`config.mk`:
```
export PLATFORM = ihp-sg13g2
export DESIGN_NAME = reg_to_axil
export DESIGN_NICKNAME = d
export VERILOG_FILES = /design/src/rtl/reg_to_axil_pkg.sv /design/src/rtl/reg_to_axil.sv
export SDC_FILE = /design/constraint.sdc
export NUM_CORES = 1
export LEC_CHECK = 0
export ABC_AREA = 1
export BUFFER_PORTS_ARGS = -buffer_cell sg13g2_buf_2
export CAP_MARGIN = 30
export CORE_MARGIN = 20
export CORE_UTILIZATION = 45
export DETAILED_ROUTE_END_ITERATION = 7
export PLACE_DENSITY = 0.88
export REMOVE_ABC_BUFFERS = 1
export SETUP_SLACK_MARGIN = 0.4
export SYNTH_ARGS = -nofsm -noshare
export SYNTH_HDL_FRONTEND = slang
export SYNTH_SLANG_ARGS = --single-unit
```
`constraint.sdc`:
```
create_clock -name aclk -period 1.8 [get_ports aclk]
set_input_delay 0.18 -clock aclk [delete_from_list [all_inputs] [get_ports aclk]]
set_output_delay 0.18 -clock aclk [all_outputs]
set_load 0.05 [all_outputs]
```
`src/rtl/reg_to_axil_pkg.sv`:
```
// -----------------------------------------------------------------------------
// reg_to_axil_pkg
// Shared types and constants for the register-request to AXI-Lite master
// bridge (reg_to_axil).
//   state_e          : bridge FSM state encoding (also driven on the debug port)
//   RESP_*           : AXI-Lite response codes
//   RD_TIMEOUT_FILL  : read data returned when a read times out locally
// -----------------------------------------------------------------------------
package reg_to_axil_pkg;

    typedef enum logic [2:0] {
        ST_IDLE    = 3'd0,
        ST_WR_REQ  = 3'd1,
        ST_WR_RESP = 3'd2,
        ST_RD_REQ  = 3'd3,
        ST_RD_DATA = 3'd4,
        ST_RD_HOLD = 3'd5
    } state_e;

    localparam logic [1:0] RESP_OKAY   = 2'b00;
    localparam logic [1:0] RESP_EXOKAY = 2'b01;
    localparam logic [1:0] RESP_SLVERR = 2'b10;
    localparam logic [1:0] RESP_DECERR = 2'b11;

    // Wide enough for the largest supported DATA_WIDTH; sliced by the user.
    localparam logic [63:0] RD_TIMEOUT_FILL = 64'hFFFF_FFFF_FFFF_FFFF;

endpackage : reg_to_axil_pkg

```
`src/rtl/reg_to_axil.sv`:
```
// -----------------------------------------------------------------------------
// reg_to_axil
// Converts a simple register read/write request interface into AXI-Lite
// master transactions. One transaction outstanding at a time; AW and W are
// presented in the same cycle. Responses are handed back to the requester.
//
// Optional feature macro: REG_TO_AXIL_TIMEOUT_EN
//   When defined, a response-wait counter completes a write (wresp=SLVERR) or
//   a read (rdata all ones, rresp=SLVERR) locally after TIMEOUT_CYCLES cycles
//   in WR_RESP/RD_DATA. When undefined the bridge waits indefinitely.
//
// Ports
//   aclk, areset        clock, synchronous active-high reset
//   req_ready           bridge idle; request accepted on (wen|ren)&req_ready
//   wen/waddr/wdata/wbe write request (write wins over a simultaneous read)
//   wdone/wresp         one-cycle completion pulse with BRESP
//   ren/raddr           read request
//   rvalid/rdata/rresp  read result, held until rdone
//   rdone               requester consumes read result
//   m_axil_*            AXI-Lite master channels AW, W, B, AR, R
//   dbg_state_o         current FSM state
//
// Handshake semantics: a transfer happens on any rising clock edge where
// valid and ready are both high. Once valid is raised it stays high, with its
// payload stable, until that edge; it drops in the following cycle. Ready is
// asserted only while the bridge is able to take the response.
// -----------------------------------------------------------------------------
module reg_to_axil
    import reg_to_axil_pkg::*;
#(
    parameter int          ADDR_WIDTH     = 32,
    parameter int          DATA_WIDTH     = 32,
    parameter logic [2:0]  AXPROT         = 3'b000,
    parameter int          TIMEOUT_CYCLES = 1024
) (
    input  logic                      aclk,
    input  logic                      areset,

    output logic                      req_ready,
    input  logic                      wen,
    input  logic [ADDR_WIDTH-1:0]     waddr,
    input  logic [DATA_WIDTH-1:0]     wdata,
    input  logic [DATA_WIDTH/8-1:0]   wbe,
    output logic                      wdone,
    output logic [1:0]                wresp,
    input  logic                      ren,
    input  logic [ADDR_WIDTH-1:0]     raddr,
    output logic                      rvalid,
    input  logic                      rdone,
    output logic [DATA_WIDTH-1:0]     rdata,
    output logic [1:0]                rresp,

    output logic                      m_axil_awvalid,
    input  logic                      m_axil_awready,
    output logic [ADDR_WIDTH-1:0]     m_axil_awaddr,
    output logic [2:0]                m_axil_awprot,
    output logic                      m_axil_wvalid,
    input  logic                      m_axil_wready,
    output logic [DATA_WIDTH-1:0]     m_axil_wdata,
    output logic [DATA_WIDTH/8-1:0]   m_axil_wstrb,
    input  logic                      m_axil_bvalid,
    output logic                      m_axil_bready,
    input  logic [1:0]                m_axil_bresp,
    output logic                      m_axil_arvalid,
    input  logic                      m_axil_arready,
    output logic [ADDR_WIDTH-1:0]     m_axil_araddr,
    output logic [2:0]                m_axil_arprot,
    input  logic                      m_axil_rvalid,
    output logic                      m_axil_rready,
    input  logic [DATA_WIDTH-1:0]     m_axil_rdata,
    input  logic [1:0]                m_axil_rresp,

    output state_e                    dbg_state_o
);

    // Elaboration-time parameter sanity checks.
    if (DATA_WIDTH != 32 && DATA_WIDTH != 64) begin : g_bad_dw
        $error("reg_to_axil: DATA_WIDTH must be 32 or 64");
    end
    if (TIMEOUT_CYCLES < 2) begin : g_bad_to
        $error("reg_to_axil: TIMEOUT_CYCLES must be at least 2");
    end

    state_e                    state_q,  state_d;
    logic [ADDR_WIDTH-1:0]     awaddr_q, awaddr_d;
    logic [DATA_WIDTH-1:0]     wdata_q,  wdata_d;
    logic [DATA_WIDTH/8-1:0]   wstrb_q,  wstrb_d;
    logic [ADDR_WIDTH-1:0]     araddr_q, araddr_d;
    // AW/W handshakes can complete in different cycles; remember each one.
    logic                      aw_done_q, aw_done_d;
    logic                      w_done_q,  w_done_d;
    logic                      wdone_q,  wdone_d;
    logic [1:0]                wresp_q,  wresp_d;
    logic [DATA_WIDTH-1:0]     rdata_q,  rdata_d;
    logic [1:0]                rresp_q,  rresp_d;

`ifdef REG_TO_AXIL_TIMEOUT_EN
    localparam int TW = $clog2(TIMEOUT_CYCLES);
    localparam logic [TW-1:0] TIMER_LAST = TW'(TIMEOUT_CYCLES - 1);
    logic [TW-1:0] timer_q, timer_d;
`endif

    logic aw_hs;
    logic w_hs;

    // Outputs are decoded from registered state only.
    assign req_ready      = (state_q == ST_IDLE);
    assign m_axil_awvalid = (state_q == ST_WR_REQ) && !aw_done_q;
    assign m_axil_wvalid  = (state_q == ST_WR_REQ) && !w_done_q;
    assign m_axil_bready  = (state_q == ST_WR_RESP);
    assign m_axil_arvalid = (state_q == ST_RD_REQ);
    assign m_axil_rready  = (state_q == ST_RD_DATA);
    assign rvalid         = (state_q == ST_RD_HOLD);
    assign m_axil_awaddr  = awaddr_q;
    assign m_axil_wdata   = wdata_q;
    assign m_axil_wstrb   = wstrb_q;
    assign m_axil_araddr  = araddr_q;
    assign m_axil_awprot  = AXPROT;
    assign m_axil_arprot  = AXPROT;
    assign wdone          = wdone_q;
    assign wresp          = wresp_q;
    assign rdata          = rdata_q;
    assign rresp          = rresp_q;
    assign dbg_state_o    = state_q;

    assign aw_hs = m_axil_awvalid && m_axil_awready;
    assign w_hs  = m_axil_wvalid  && m_axil_wready;

    always_ff @(posedge aclk) begin
        if (areset) begin
            state_q   <= ST_IDLE;
            awaddr_q  <= '0;
            wdata_q   <= '0;
            wstrb_q   <= '0;
            araddr_q  <= '0;
            aw_done_q <= 1'b0;
            w_done_q  <= 1'b0;
            wdone_q   <= 1'b0;
            wresp_q   <= RESP_OKAY;
            rdata_q   <= '0;
            rresp_q   <= RESP_OKAY;
`ifdef REG_TO_AXIL_TIMEOUT_EN
            timer_q   <= '0;
`endif
        end else begin
            state_q   <= state_d;
            awaddr_q  <= awaddr_d;
            wdata_q   <= wdata_d;
            wstrb_q   <= wstrb_d;
            araddr_q  <= araddr_d;
            aw_done_q <= aw_done_d;
            w_done_q  <= w_done_d;
            wdone_q   <= wdone_d;
            wresp_q   <= wresp_d;
            rdata_q   <= rdata_d;
            rresp_q   <= rresp_d;
`ifdef REG_TO_AXIL_TIMEOUT_EN
            timer_q   <= timer_d;
`endif
        end
    end

    always_comb begin
        state_d   = state_q;
        awaddr_d  = awaddr_q;
        wdata_d   = wdata_q;
        wstrb_d   = wstrb_q;
        araddr_d  = araddr_q;
        aw_done_d = aw_done_q;
        w_done_d  = w_done_q;
        wdone_d   = 1'b0;
        wresp_d   = wresp_q;
        rdata_d   = rdata_q;
        rresp_d   = rresp_q;
`ifdef REG_TO_AXIL_TIMEOUT_EN
        timer_d   = timer_q;
`endif

        case (state_q)
            ST_IDLE: begin
                // Write has priority; a simultaneous read is dropped.
                if (wen) begin
                    awaddr_d  = waddr;
                    wdata_d   = wdata;
                    wstrb_d   = wbe;
                    aw_done_d = 1'b0;
                    w_done_d  = 1'b0;
                    state_d   = ST_WR_REQ;
                end else if (ren) begin
                    araddr_d  = raddr;
                    state_d   = ST_RD_REQ;
                end
            end

            ST_WR_REQ: begin
                if (aw_hs) aw_done_d = 1'b1;
                if (w_hs)  w_done_d  = 1'b1;
                if ((aw_done_q || aw_hs) && (w_done_q || w_hs)) begin
                    state_d = ST_WR_RESP;
`ifdef REG_TO_AXIL_TIMEOUT_EN
                    timer_d = '0;
`endif
                end
            end

            ST_WR_RESP: begin
                if (m_axil_bvalid) begin
                    wresp_d = m_axil_bresp;
                    wdone_d = 1'b1;
                    state_d = ST_IDLE;
                end
`ifdef REG_TO_AXIL_TIMEOUT_EN
                else if (timer_q == TIMER_LAST) begin
                    wresp_d = RESP_SLVERR;
                    wdone_d = 1'b1;
                    state_d = ST_IDLE;
                end else begin
                    timer_d = timer_q + 1'b1;
                end
`endif
            end

            ST_RD_REQ: begin
                if (m_axil_arready) begin
                    state_d = ST_RD_DATA;
`ifdef REG_TO_AXIL_TIMEOUT_EN
                    timer_d = '0;
`endif
                end
            end

            ST_RD_DATA: begin
                if (m_axil_rvalid) begin
                    rdata_d = m_axil_rdata;
                    rresp_d = m_axil_rresp;
                    state_d = ST_RD_HOLD;
                end
`ifdef REG_TO_AXIL_TIMEOUT_EN
                else if (timer_q == TIMER_LAST) begin
                    rdata_d = RD_TIMEOUT_FILL[DATA_WIDTH-1:0];
                    rresp_d = RESP_SLVERR;
                    state_d = ST_RD_HOLD;
                end else begin
                    timer_d = timer_q + 1'b1;
                end
`endif
            end

            ST_RD_HOLD: begin
                if (rdone) state_d = ST_IDLE;
            end

            default: state_d = ST_IDLE;
        endcase
    end

endmodule : reg_to_axil

```
==> results of run 1 <==
-- logic make-up (layout without fill, tap and decap cells) --
| family | Yosys count | count (layout) | synth area share (%) |
|---|---|---|---|
| and+or+nand+nor | 44 | 44 | 3.64 |
| buffers and inverters | 200 | 624 | 11.9 |
| AOI/OAI and AO/OA | 275 | 275 | 22.3 |
| other | 2 | 148 | 0.129 |
| DFF | 142 | 142 | 62.0 |
-- state kept, by name, summed over array words and instances (netlist names) --
signal,count
w_done_q,1
m_axil_awaddr,32
rdata,32
wdone,1
rresp,2
dbg_state_o,3
m_axil_wstrb,4
m_axil_wdata,32
m_axil_araddr,32
aw_done_q,1
wresp,2
-- power by group through the flow --
stage	registers (W)	clock network (W)	logic, W
2_1_floorplan	0.00671	0	0.000900
3_3_place_gp	0.00553	0	0.00310
3_5_place_dp	0.00557	0	0.00314
4_1_cts	0.00555	0.00381	0.00326
5_1_grt	0.00559	0.00397	0.00352
6_report	0.00555	0.00378	0.00331
-- worst max-delay path, stage by stage (launching register included) --
cell      delay, ns
dfrbpq_1       0.23
inv_1          0.11
nor3_2         0.14
inv_1          0.07
nor2_1         0.11
buf_4          0.17
-- per-stage QoR --
step                      total power (W)  instances  utilization, %
final                              0.0126       1233            71.1
after global routing               0.0131       1233            71.1
after CTS                          0.0126       1229            70.8
after detailed placement          0.00871       1119            61.2
after global placement            0.00863       1119            61.2
after floorplan                   0.00761        757               -
-- layout make-up --
class,instances,area share (%)
Clock buffer,49,8.67
Clock inverter,14,0.439
Inverter,148,4.65
Multi-Input combinational cell,319,16.8
Sequential cell,142,40.1
Tie cell,148,6.19
Timing Repair Buffer,413,23.2
-- metal layers --
| metal | share of wire (%) | vias to the layer above | track usage [%] |
|---|---|---|---|
| Metal1 | - | 3226 | - |
| Metal2 | 54 | 2898 | 28.9 |
| Metal3 | 41 | 251 | 15.8 |
| Metal4 | 5.1 | 7 | 0.662 |
| Metal5 | 0.055 | - | 0 |
-- layout by cell type (no fill, tap or decap) --
master           n
nor2_2           4
nor2_1           8
nand2b_1         3
buf_4            3
buf_2          301
buf_16          16
nor2b_1          2
nand3b_1         2
a21oi_1        139
buf_8           35
dfrbpq_1       142
o21ai_1        136
nor3_1           1
inv_2            1
nand2_2          3
nor3_2           3
nand3_1          4
tiehi          142
nand4_1          1
nand2_1         12
inv_1          161
tielo            6
buf_1           60
dlygate4sd3_1   47
nor4_2           1
-- worst paths after layout --
check / startpoint / to / slack [ns]
max: dbg_state_o[0] / m_axil_awvalid / 0.43
min: raddr[8] / m_axil_araddr[8] / 0.01
max reg2reg: dbg_state_o[1] / m_axil_wdata[26] / 0.50
min reg2reg: m_axil_wdata[0] / m_axil_wdata[0] / 0.28
-- what timing repair did --
action | in CTS | in global routing
hold buffers | 44 | 3
setup endpoints to repair | 7 | 52
hold endpoints to repair | 44 | 3
setup buffers | 3 | 1
gates resized for setup | 3 | 12
pin swaps | 2 | 3
==> results.sh, run 1 <==
export IMPL_regArea_mm2=0.00696
export IMPL_wl_metal3_mm=13.4
export IMPL_port_buffers=292
export IMPL_crit_arrival_ns=1.19
export IMPL_grt_use_total_pct=10.9
export IMPL_place_hpwl_mm=24.0
export IMPL_io_pins=299
export IMPL_outcome="complete, but fails checks"
export IMPL_setup_viol=0
export IMPL_skew_ns=0.00524
export IMPL_ys_seq_area_share_pct=62.0
export IMPL_routed_wl_mm=32.5
export IMPL_drv_fanout=1
export IMPL_cp_required_ns=1.62
export IMPL_viasPerCell=5.18
export IMPL_multiInputGateArea_mm2=0.00291
export IMPL_cap_violations=0
export IMPL_power_frac_seq_pct=43.9
export IMPL_synthTopCellsByArea="dfrbpq_1 62%, a21oi_1 11%, o21ai_1 11%"
export IMPL_fmax_ghz=0.732
export IMPL_antenna_cells=0
export IMPL_drcViolationCount=0
export IMPL_synthTopCellsByCount="147 x inv_1, 142 x dfrbpq_1, 139 x a21oi_1, 136 x o21ai_1, 21 x buf_1"
export IMPL_maxSlewHeadroom_pct=89.7
export IMPL_finalNetCount=1367
export IMPL_vdd_drop_max_mv=24.0
export IMPL_drtPass1Iterations=5
export IMPL_tightestPinTransition_ns=0.257
export IMPL_nFillCells=1045
export IMPL_fin_crit_sh_pct=75.9
export IMPL_antenna_left=0
export IMPL_worstPathMaxFanout=4
export IMPL_hold_viol=0
export IMPL_grt_pass1_vias=6258
export IMPL_grt_setup_unrepaired="true"
export IMPL_yosysWarnings=1
export IMPL_min_path_cells=3
export IMPL_min_period_ns=1.37
export IMPL_first_iter_violations=341
export IMPL_grt_first_pass_wirelength_mm=47.5
export IMPL_via_count=6382
export IMPL_cp_end_kind="output pin"
export IMPL_place_area_mm2=0.0149
export IMPL_dieWidth_um=198
export IMPL_internal_power_w=0.00888
export IMPL_reg2reg_depth=9
export IMPL_setup_ws_ns=0.435
export IMPL_clk_pin_slew_ns=0.02
export IMPL_synth_ff_type="dfrbpq_1"
export IMPL_start_util_pct=45.9
export IMPL_clock_path_buffers=3
export IMPL_layout_drive_gt1_share_pct=29.8
export IMPL_clk_latency_ns=0.37
export IMPL_cts_max_level=5
export IMPL_ctsRootBufferMaster="buf_8"
export IMPL_wl_metal2_mm=17.5
export IMPL_grt_max_degree=17
export IMPL_synth_most_common_cell="inv_1"
export IMPL_power_density_mw_per_mm2=728
export IMPL_synthesis_area_mm2=0.0112
export IMPL_ys_ff_latch=142
export IMPL_clkPwrFrac_pct=29.9
export IMPL_wl_per_cell_um=26.4
export IMPL_maxSlewViolCount=0
export IMPL_hold_class="primary input to flop"
export IMPL_tap_cells=0
export IMPL_yosysTopAreaCell="dfrbpq_1"
export IMPL_p_sw_w=0.00376
export IMPL_cts_tree="done"
export IMPL_row_count=41
export IMPL_p_leak_nw=594
export IMPL_cts_buffers=49
export IMPL_start_kind="flop"
export IMPL_grt_antenna_before_repair=0
export IMPL_pre_cts_ws_ns=0.417
export IMPL_worst_hold_slack_ns=0.00950
export IMPL_crit_type="flop to output pin"
export IMPL_synth_cell_types=23
export IMPL_avgSynthCellArea_um2=16.9
export IMPL_switching_share_pct=29.7
export IMPL_p_comb_share_pct=26.2
export IMPL_stdcell_area_mm2=0.0174
export IMPL_synthCells=663
export IMPL_gr_total_overflow=0
export IMPL_die_h_um=198
export IMPL_fin_tns_setup_ns=0
export IMPL_dieArea_mm2=0.0391
export IMPL_violations="fanout limit"
export IMPL_gp_congestion=0.619
export IMPL_wl_metal4_mm=1.67
export IMPL_clock_sinks=142
export IMPL_core_area_mm2=0.0244
export IMPL_synthDominantCellAreaShare_pct=62.0
export IMPL_area_growth_pct=54.8
No activity file was read; power rests on OpenSTA's default activity.
==> run 2: changes to the inputs <==
--- a/config.mk
+++ b/config.mk
@@ -9,9 +9,9 @@
 export BUFFER_PORTS_ARGS = -buffer_cell sg13g2_buf_2
 export CAP_MARGIN = 30
 export CORE_MARGIN = 20
-export CORE_UTILIZATION = 45
+export CORE_UTILIZATION = 44
 export DETAILED_ROUTE_END_ITERATION = 7
-export PLACE_DENSITY = 0.88
+export PLACE_DENSITY = 0.89
 export REMOVE_ABC_BUFFERS = 1
 export SETUP_SLACK_MARGIN = 0.4
 export SYNTH_ARGS = -nofsm -noshare
==> constraint.sdc (replaced) <==
create_clock -name aclk -period 1.2 [get_ports aclk]
set_input_delay 0.12 -clock aclk [delete_from_list [all_inputs] [get_ports aclk]]
set_output_delay 0.12 -clock aclk [all_outputs]
set_load 0.05 [all_outputs]
==> run 2 against run 1 <==
- the flow now stops in global routing
- synthesized area is the same
- synthesized cell count is the same
==> results.sh, run 2 <==
export IMPL_outcome="did not finish"
export IMPL_failed_stage="global routing"
export IMPL_error="[ERROR DPL-0038] Utilization greater than 100%, impossible to legalize"
export IMPL_yosysWarnings=1
export IMPL_synthCells=663
export IMPL_io_pins=299
export IMPL_row_count=41
export IMPL_ctsRootBufferMaster="buf_8"
export IMPL_start_util_pct=45.4
export IMPL_cts_buffers=49
export IMPL_place_hpwl_mm=24.2
export IMPL_worst_endpoint_kind="sequential cell input"
export IMPL_synthTopCellsByCount="147 x inv_1, 142 x dfrbpq_1, 139 x a21oi_1, 136 x o21ai_1, 21 x buf_1"
export IMPL_synthDominantCellAreaShare_pct=62.0
export IMPL_die_h_um=200
export IMPL_synthesis_area_mm2=0.0112
export IMPL_port_buffers=292
export IMPL_yosysTopAreaCell="dfrbpq_1"
export IMPL_clock_path_buffers=3
export IMPL_gp_congestion=0.620
export IMPL_dieWidth_um=200
export IMPL_grt_max_degree=17
export IMPL_synth_ff_type="dfrbpq_1"
export IMPL_synth_most_common_cell="inv_1"
export IMPL_synthTopCellsByArea="dfrbpq_1 62%, a21oi_1 11%, o21ai_1 11%"
export IMPL_avgSynthCellArea_um2=16.9
export IMPL_crit_endpoint="dbg_state_o[1]$_SDFFE_PP0P_/D"
export IMPL_clock_sinks=142
export IMPL_ys_ff_latch=142
export IMPL_cts_max_level=5
export IMPL_synth_cell_types=23
export IMPL_ys_seq_area_share_pct=62.0
[run 2: stage by stage]
stage               instance area, um^2  utilization, %  instances  worst slack [ns]  setup TNS (ns)
floorplan                         11700               -        757             -1.07         -145.82
global placement                  15200            61.6       1135            0.0715               0
detailed placement                15200            61.6       1135           -0.0143         -0.0236
CTS                               23600            95.4       1406            0.0577               0
[run 2: cell families after synthesis]
kind of cell | after synthesis | share of synthesized area, %
buf+inv | 200 | 11.9
flops | 142 | 62.0
compound gates | 275 | 22.3
simple gates | 44 | 3.64
other cells | 2 | 0.129
[run 2: repair_timing]
action	4_1_cts
gates cloned	0
setup buffers	69
endpoints found under the setup margin	289
endpoints found under the hold margin	138
pin swaps	50
hold buffers	139
resized for setup	572
==> run 3: changes to the inputs <==
--- a/config.mk
+++ b/config.mk
@@ -9,11 +9,10 @@
 export BUFFER_PORTS_ARGS = -buffer_cell sg13g2_buf_2
 export CAP_MARGIN = 30
 export CORE_MARGIN = 20
-export CORE_UTILIZATION = 44
+export CORE_UTILIZATION = 30
 export DETAILED_ROUTE_END_ITERATION = 7
-export PLACE_DENSITY = 0.89
+export PLACE_DENSITY_LB_ADDON = 0.15
 export REMOVE_ABC_BUFFERS = 1
-export SETUP_SLACK_MARGIN = 0.4
 export SYNTH_ARGS = -nofsm -noshare
 export SYNTH_HDL_FRONTEND = slang
 export SYNTH_SLANG_ARGS = --single-unit
==> constraint.sdc (replaced) <==
create_clock -name aclk -period 1.6 [get_ports aclk]
set_input_delay 0.16 -clock aclk [delete_from_list [all_inputs] [get_ports aclk]]
set_output_delay 0.16 -clock aclk [all_outputs]
set_load 0.05 [all_outputs]
==> run 3 against run 2 <==
- the flow now finishes, with violations (fanout limit)
==> results.sh, run 3 (synthesis gave the netlist of run 1 again) <==
export IMPL_layout_drive_gt1_share_pct=27.6
export IMPL_start_kind="flop"
export IMPL_clk_pin_slew_ns=0.02
export IMPL_setup_ws_ns=0.160
export IMPL_drtPass1Iterations=4
export IMPL_io_pins=299
export IMPL_cts_buffers=49
export IMPL_gp_congestion=0.582
export IMPL_hold_start="wdata[28]"
export IMPL_pre_cts_ws_ns=0.287
export IMPL_maxSlewHeadroom_pct=88.0
export IMPL_setup_viol=0
export IMPL_grt_setup_unrepaired="false"
export IMPL_routed_wl_mm=31.2
export IMPL_fin_crit_sh_pct=90.0
export IMPL_post_cts_resized=0
export IMPL_power_density_mw_per_mm2=757
export IMPL_cts_tree="done"
export IMPL_grt_pass1_vias=6552
export IMPL_cts_max_level=5
export IMPL_stdcell_area_mm2=0.0189
export IMPL_hold_class="primary input to flop"
export IMPL_crit_type="flop to output pin"
export IMPL_max_stage_delay_ns=0.22
export IMPL_area_growth_pct=68.5
export IMPL_core_area_mm2=0.0365
export IMPL_maxSlewViolCount=0
export IMPL_gr_total_overflow=0
export IMPL_post_route_util_pct=51.8
export IMPL_post_cts_setup_buffer_count=0
export IMPL_dieArea_mm2=0.0544
export IMPL_dp_cells=1137
export IMPL_cp_required_ns=1.44
export IMPL_cp_end_kind="output pin"
export IMPL_grt_max_degree=17
export IMPL_min_period_ns=1.44
export IMPL_worstPathMaxFanout=5
export IMPL_vdd_drop_max_mv=9.83
export IMPL_die_h_um=233
export IMPL_outcome="complete, but fails checks"
export IMPL_wl_per_cell_um=23.4
export IMPL_tightestPinTransition_ns=0.302
export IMPL_first_iter_violations=251
export IMPL_port_buffers=292
export IMPL_tap_cells=0
export IMPL_skew_ns=0.0175
export IMPL_clock_path_buffers=3
export IMPL_crit_arrival_ns=1.28
export IMPL_dieWidth_um=233
export IMPL_r2r_slack_ns=0.18
export IMPL_antenna_left=0
export IMPL_clk_latency_ns=0.38
export IMPL_grt_first_pass_wirelength_mm=45.8
export IMPL_path_cells="buf_1, nor3_2, inv_1, nor2_1, buf_2"
export IMPL_min_path_cells=3
export IMPL_viasPerCell=4.68
export IMPL_r2r_end="aw_done_q"
export IMPL_worstHoldEndpoint="m_axil_wdata[28]"
export IMPL_slowest_stage="dfrbpq_1"
export IMPL_clock_sinks=142
export IMPL_p_leak_nw=1240
export IMPL_fmax_ghz=0.694
export IMPL_cap_violations=0
export IMPL_via_count=6241
export IMPL_final_common_cell="buf_2"
export IMPL_row_count=50
export IMPL_start_util_pct=30.7
export IMPL_grt_antenna_before_repair=0
export IMPL_drv_fanout=1
export IMPL_grt_use_total_pct=7.42
export IMPL_place_hpwl_mm=24.0
export IMPL_antenna_cells=0
export IMPL_hold_viol=0
export IMPL_final_cell_mix="298 x buf_2, 161 x inv_1, 142 x dfrbpq_1, 142 x tiehi, 139 x a21oi_1"
export IMPL_place_area_mm2=0.0151
export IMPL_r2r_start="dbg_state_o[1]"
export IMPL_ctsRootBufferMaster="buf_8"
export IMPL_finalNetCount=1467
export IMPL_fin_tns_setup_ns=0
export IMPL_reg2reg_depth=8
export IMPL_stdcell_count=1333
export IMPL_drcViolationCount=0
export IMPL_violations="fanout limit"
run 3: metal layers:
layer | up-vias | GRT usage [%] | wire length [um] | share of wire, %
Metal1 | 3420 | - | - | -
Metal2 | 2755 | 18.6 | 17100 | 55
Metal3 | 66 | 11.7 | 13600 | 44
Metal5 | - | 0 | 0 | 0
Metal4 | 0 | 0.112 | 505 | 1.6
run 3: critical path: cells and delay by family, from the launching register on:
family                 cells  cell delay [ns]
buffers and inverters      3             0.42
AND/OR/NAND/NOR            2             0.28
flip-flops                 1             0.22
run 3: layout make-up:
| class | instances | area [um^2] |
|---|---|---|
| fill | 2109 | 17600 |
| sequential | 142 | 6960 |
| timing repair buffer | 513 | 5570 |
| clock buffer | 49 | 1500 |
| clock inverter | 14 | 76.2 |
| multi-input combinational | 319 | 2900 |
| tie | 148 | 1070 |
| inverter | 148 | 807 |
run 3: stage by stage:
stage	hold slack [ns]	total power (W)
floorplan	0.213	0.00856
global placement	0.273	0.00987
detailed placement	0.278	0.00989
CTS	0.00159	0.0144
global route	0.00183	0.0149
finish	0.0206	0.0143
run 3: timing repair:
item / CTS / global route
endpoints found under the setup margin: 0 / 0
hold buffers: 130 / 3
endpoints found under the hold margin: 130 / 3
run 3: worst max path at each step:
| stage | start | end | slack [ns] | cells after the start |
|---|---|---|---|---|
| global route | dbg_state_o[2] | m_axil_wvalid | 0.06 | 5 |
| floorplan | dbg_state_o[1] | m_axil_awaddr[0] | -0.67 | 6 |
| finish | dbg_state_o[2] | m_axil_wvalid | 0.16 | 5 |
| detailed placement | dbg_state_o[1] | rdata[26] | 0.29 | 8 |
| CTS | dbg_state_o[2] | m_axil_wvalid | 0.14 | 5 |
| global placement | dbg_state_o[1] | m_axil_awaddr[19] | 0.32 | 8 |
run 3: power breakdown:
part,internal (W),switching (W)
combinational,0.00120,0.00262
sequential,0.00595,0.000269
clock,0.00299,0.00127
==> run 4: changes to the inputs <==
--- a/config.mk
+++ b/config.mk
@@ -16,3 +16,4 @@
 export SYNTH_ARGS = -nofsm -noshare
 export SYNTH_HDL_FRONTEND = slang
 export SYNTH_SLANG_ARGS = --single-unit
+export TNS_END_PERCENT = 1
==> constraint.sdc (replaced) <==
create_clock -name aclk -period 1.6 [get_ports aclk]
set_input_delay 0.32 -clock aclk [delete_from_list [all_inputs] [get_ports aclk]]
set_output_delay 0.32 -clock aclk [all_outputs]
set_load 0.05 [all_outputs]
==> run 4 against run 3 <==
- the flow still finishes with violations (fanout limit)
- clock skew shrank 0.013 ns
- sequential share of layout area grew 4.8 points
- sequential cell count is the same
- power shrank 1.5%
- critical path depth is the same
- fmax shrank 5.8%
- via count shrank 8.9%
- worst setup slack lost 0.088 ns
- first-iteration DRC count shrank 24%
- design area shrank 11%
- critical endpoint unchanged
- highest routed layer unchanged
==> results.sh, run 4 (synthesis gave the netlist of run 1 again) <==
export IMPL_worstPathMaxFanout=4
export IMPL_slowest_stage="dfrbpq_1"
export IMPL_crit_type="flop to output pin"
export IMPL_hold_viol=0
export IMPL_cts_max_level=5
export IMPL_gr_total_overflow=0
export IMPL_cts_tree="done"
export IMPL_dieArea_mm2=0.0544
export IMPL_start_util_pct=30.7
export IMPL_maxSlewViolCount=0
export IMPL_drv_fanout=1
export IMPL_cp_end_kind="output pin"
export IMPL_antenna_cells=0
export IMPL_cap_violations=0
export IMPL_path_cells="inv_1, nor3_2, inv_1, nor2_1, buf_8"
export IMPL_row_count=50
export IMPL_cpLargestDelayFamily="buffers and inverters"
export IMPL_grt_max_degree=17
export IMPL_place_hpwl_mm=24.0
export IMPL_min_period_ns=1.53
export IMPL_fin_crit_sh_pct=95.5
export IMPL_final_common_cell="buf_2"
export IMPL_final_cell_mix="299 x buf_2, 161 x inv_1, 142 x dfrbpq_1, 142 x tiehi, 139 x a21oi_1"
export IMPL_skew_ns=0.00424
export IMPL_violations="fanout limit"
export IMPL_ctsHoldBuffers=0
export IMPL_finalNetCount=1330
export IMPL_start_kind="flop"
export IMPL_grt_first_pass_wirelength_mm=42.3
export IMPL_layout_drive_gt1_share_pct=30.7
export IMPL_hold_start="areset"
export IMPL_routed_wl_mm=29.1
export IMPL_drtPass1Iterations=4
export IMPL_clk_pin_slew_ns=0.03
export IMPL_r2r_slack_ns=0.26
export IMPL_antenna_left=0
export IMPL_vdd_drop_max_mv=36.0
export IMPL_die_h_um=233
export IMPL_p_leak_nw=1330
export IMPL_worstHoldEndpoint="aw_done_q"
export IMPL_power_density_mw_per_mm2=842
export IMPL_max_stage_delay_ns=0.22
export IMPL_first_iter_violations=191
export IMPL_io_pins=299
export IMPL_wl_per_cell_um=24.3
export IMPL_cp_required_ns=1.28
export IMPL_r2r_start="dbg_state_o[1]"
export IMPL_gp_congestion=0.581
export IMPL_core_area_mm2=0.0365
export IMPL_drcViolationCount=0
export IMPL_hold_class="primary input to flop"
export IMPL_path_common_cell="inv_1"
export IMPL_post_route_util_pct=45.9
export IMPL_grt_antenna_before_repair=0
export IMPL_tightestPinTransition_ns=0.282
export IMPL_viasPerCell=4.75
export IMPL_clk_latency_ns=0.36
export IMPL_port_buffers=292
export IMPL_r2r_end="m_axil_wdata[3]"
export IMPL_dieWidth_um=233
export IMPL_grt_pass1_vias=6002
export IMPL_clock_sinks=142
export IMPL_maxSlewHeadroom_pct=88.7
export IMPL_reg2reg_depth=9
export IMPL_fmax_ghz=0.654
export IMPL_ctsRootBufferMaster="buf_8"
export IMPL_path_buf_inv=3
export IMPL_outcome="complete, but fails checks"
export IMPL_crit_arrival_ns=1.21
export IMPL_setup_viol=0
export IMPL_finalPower_w=0.0141
export IMPL_clock_path_buffers=3
export IMPL_worst_hold_slack_ns=0.0964
export IMPL_cts_buffers=49
export IMPL_area_growth_pct=49.2
export IMPL_tap_cells=0
export IMPL_grt_setup_unrepaired="true"
export IMPL_grt_use_total_pct=6.94
export IMPL_via_count=5686
export IMPL_min_path_cells=2
## run 4: area by class of cell
cell class / instances / area [um^2]
clock buffer: 49 / 1500
tie: 148 / 1070
timing repair buffer: 376 / 3400
inverter: 148 / 807
fill: 2247 / 19700
multi-input combinational: 319 / 2900
clock inverter: 14 / 76.2
sequential: 142 / 6960
## run 4: metal layers
layer	routed length, um	vias up	global-route usage [%]
Metal4	406	0	0
Metal2	15300	2495	16.5
Metal1	-	3145	-
Metal5	0	-	0
Metal3	13300	46	11.7
## run 4: worst max-delay path by stage
| stage | from | to | slack (ns) | cells past startpoint |
|---|---|---|---|---|
| after floorplan | dbg_state_o[1] | m_axil_awaddr[0] | -0.67 | 6 |
| after global placement | dbg_state_o[2] | m_axil_awaddr[0] | 0.28 | 8 |
| after detailed placement | dbg_state_o[1] | m_axil_wstrb[3] | 0.25 | 9 |
| after CTS | dbg_state_o[2] | m_axil_wvalid | 0.0005 | 5 |
| after global routing | dbg_state_o[0] | m_axil_wvalid | -0.07 | 5 |
| final | dbg_state_o[0] | m_axil_wvalid | 0.07 | 5 |
## run 4: stage by stage
stage               instances  worst slack (ns)  TNS [ns]  cell area [um^2]
CTS                      1195          0.000450         0             16700
global route             1196           -0.0672   -0.0770             16700
global placement         1132             0.276         0             15100
finish                   1196            0.0716         0             16700
floorplan                 757            -0.669    -90.42             11700
detailed placement       1132             0.247         0             15100
## run 4: power breakdown
group / total, W / internal [W] / switching, W
combinational: 0.00360 / 0.00102 / 0.00258
clock: 0.00427 / 0.00299 / 0.00128
sequential: 0.00621 / 0.00595 / 0.000261
total: 0.0141 / 0.00995 / 0.00413
## run 4: timing repair
action	CTS	global route
setup buffers	0	1
gates resized for setup	0	5
endpoints found under the setup margin	0	3
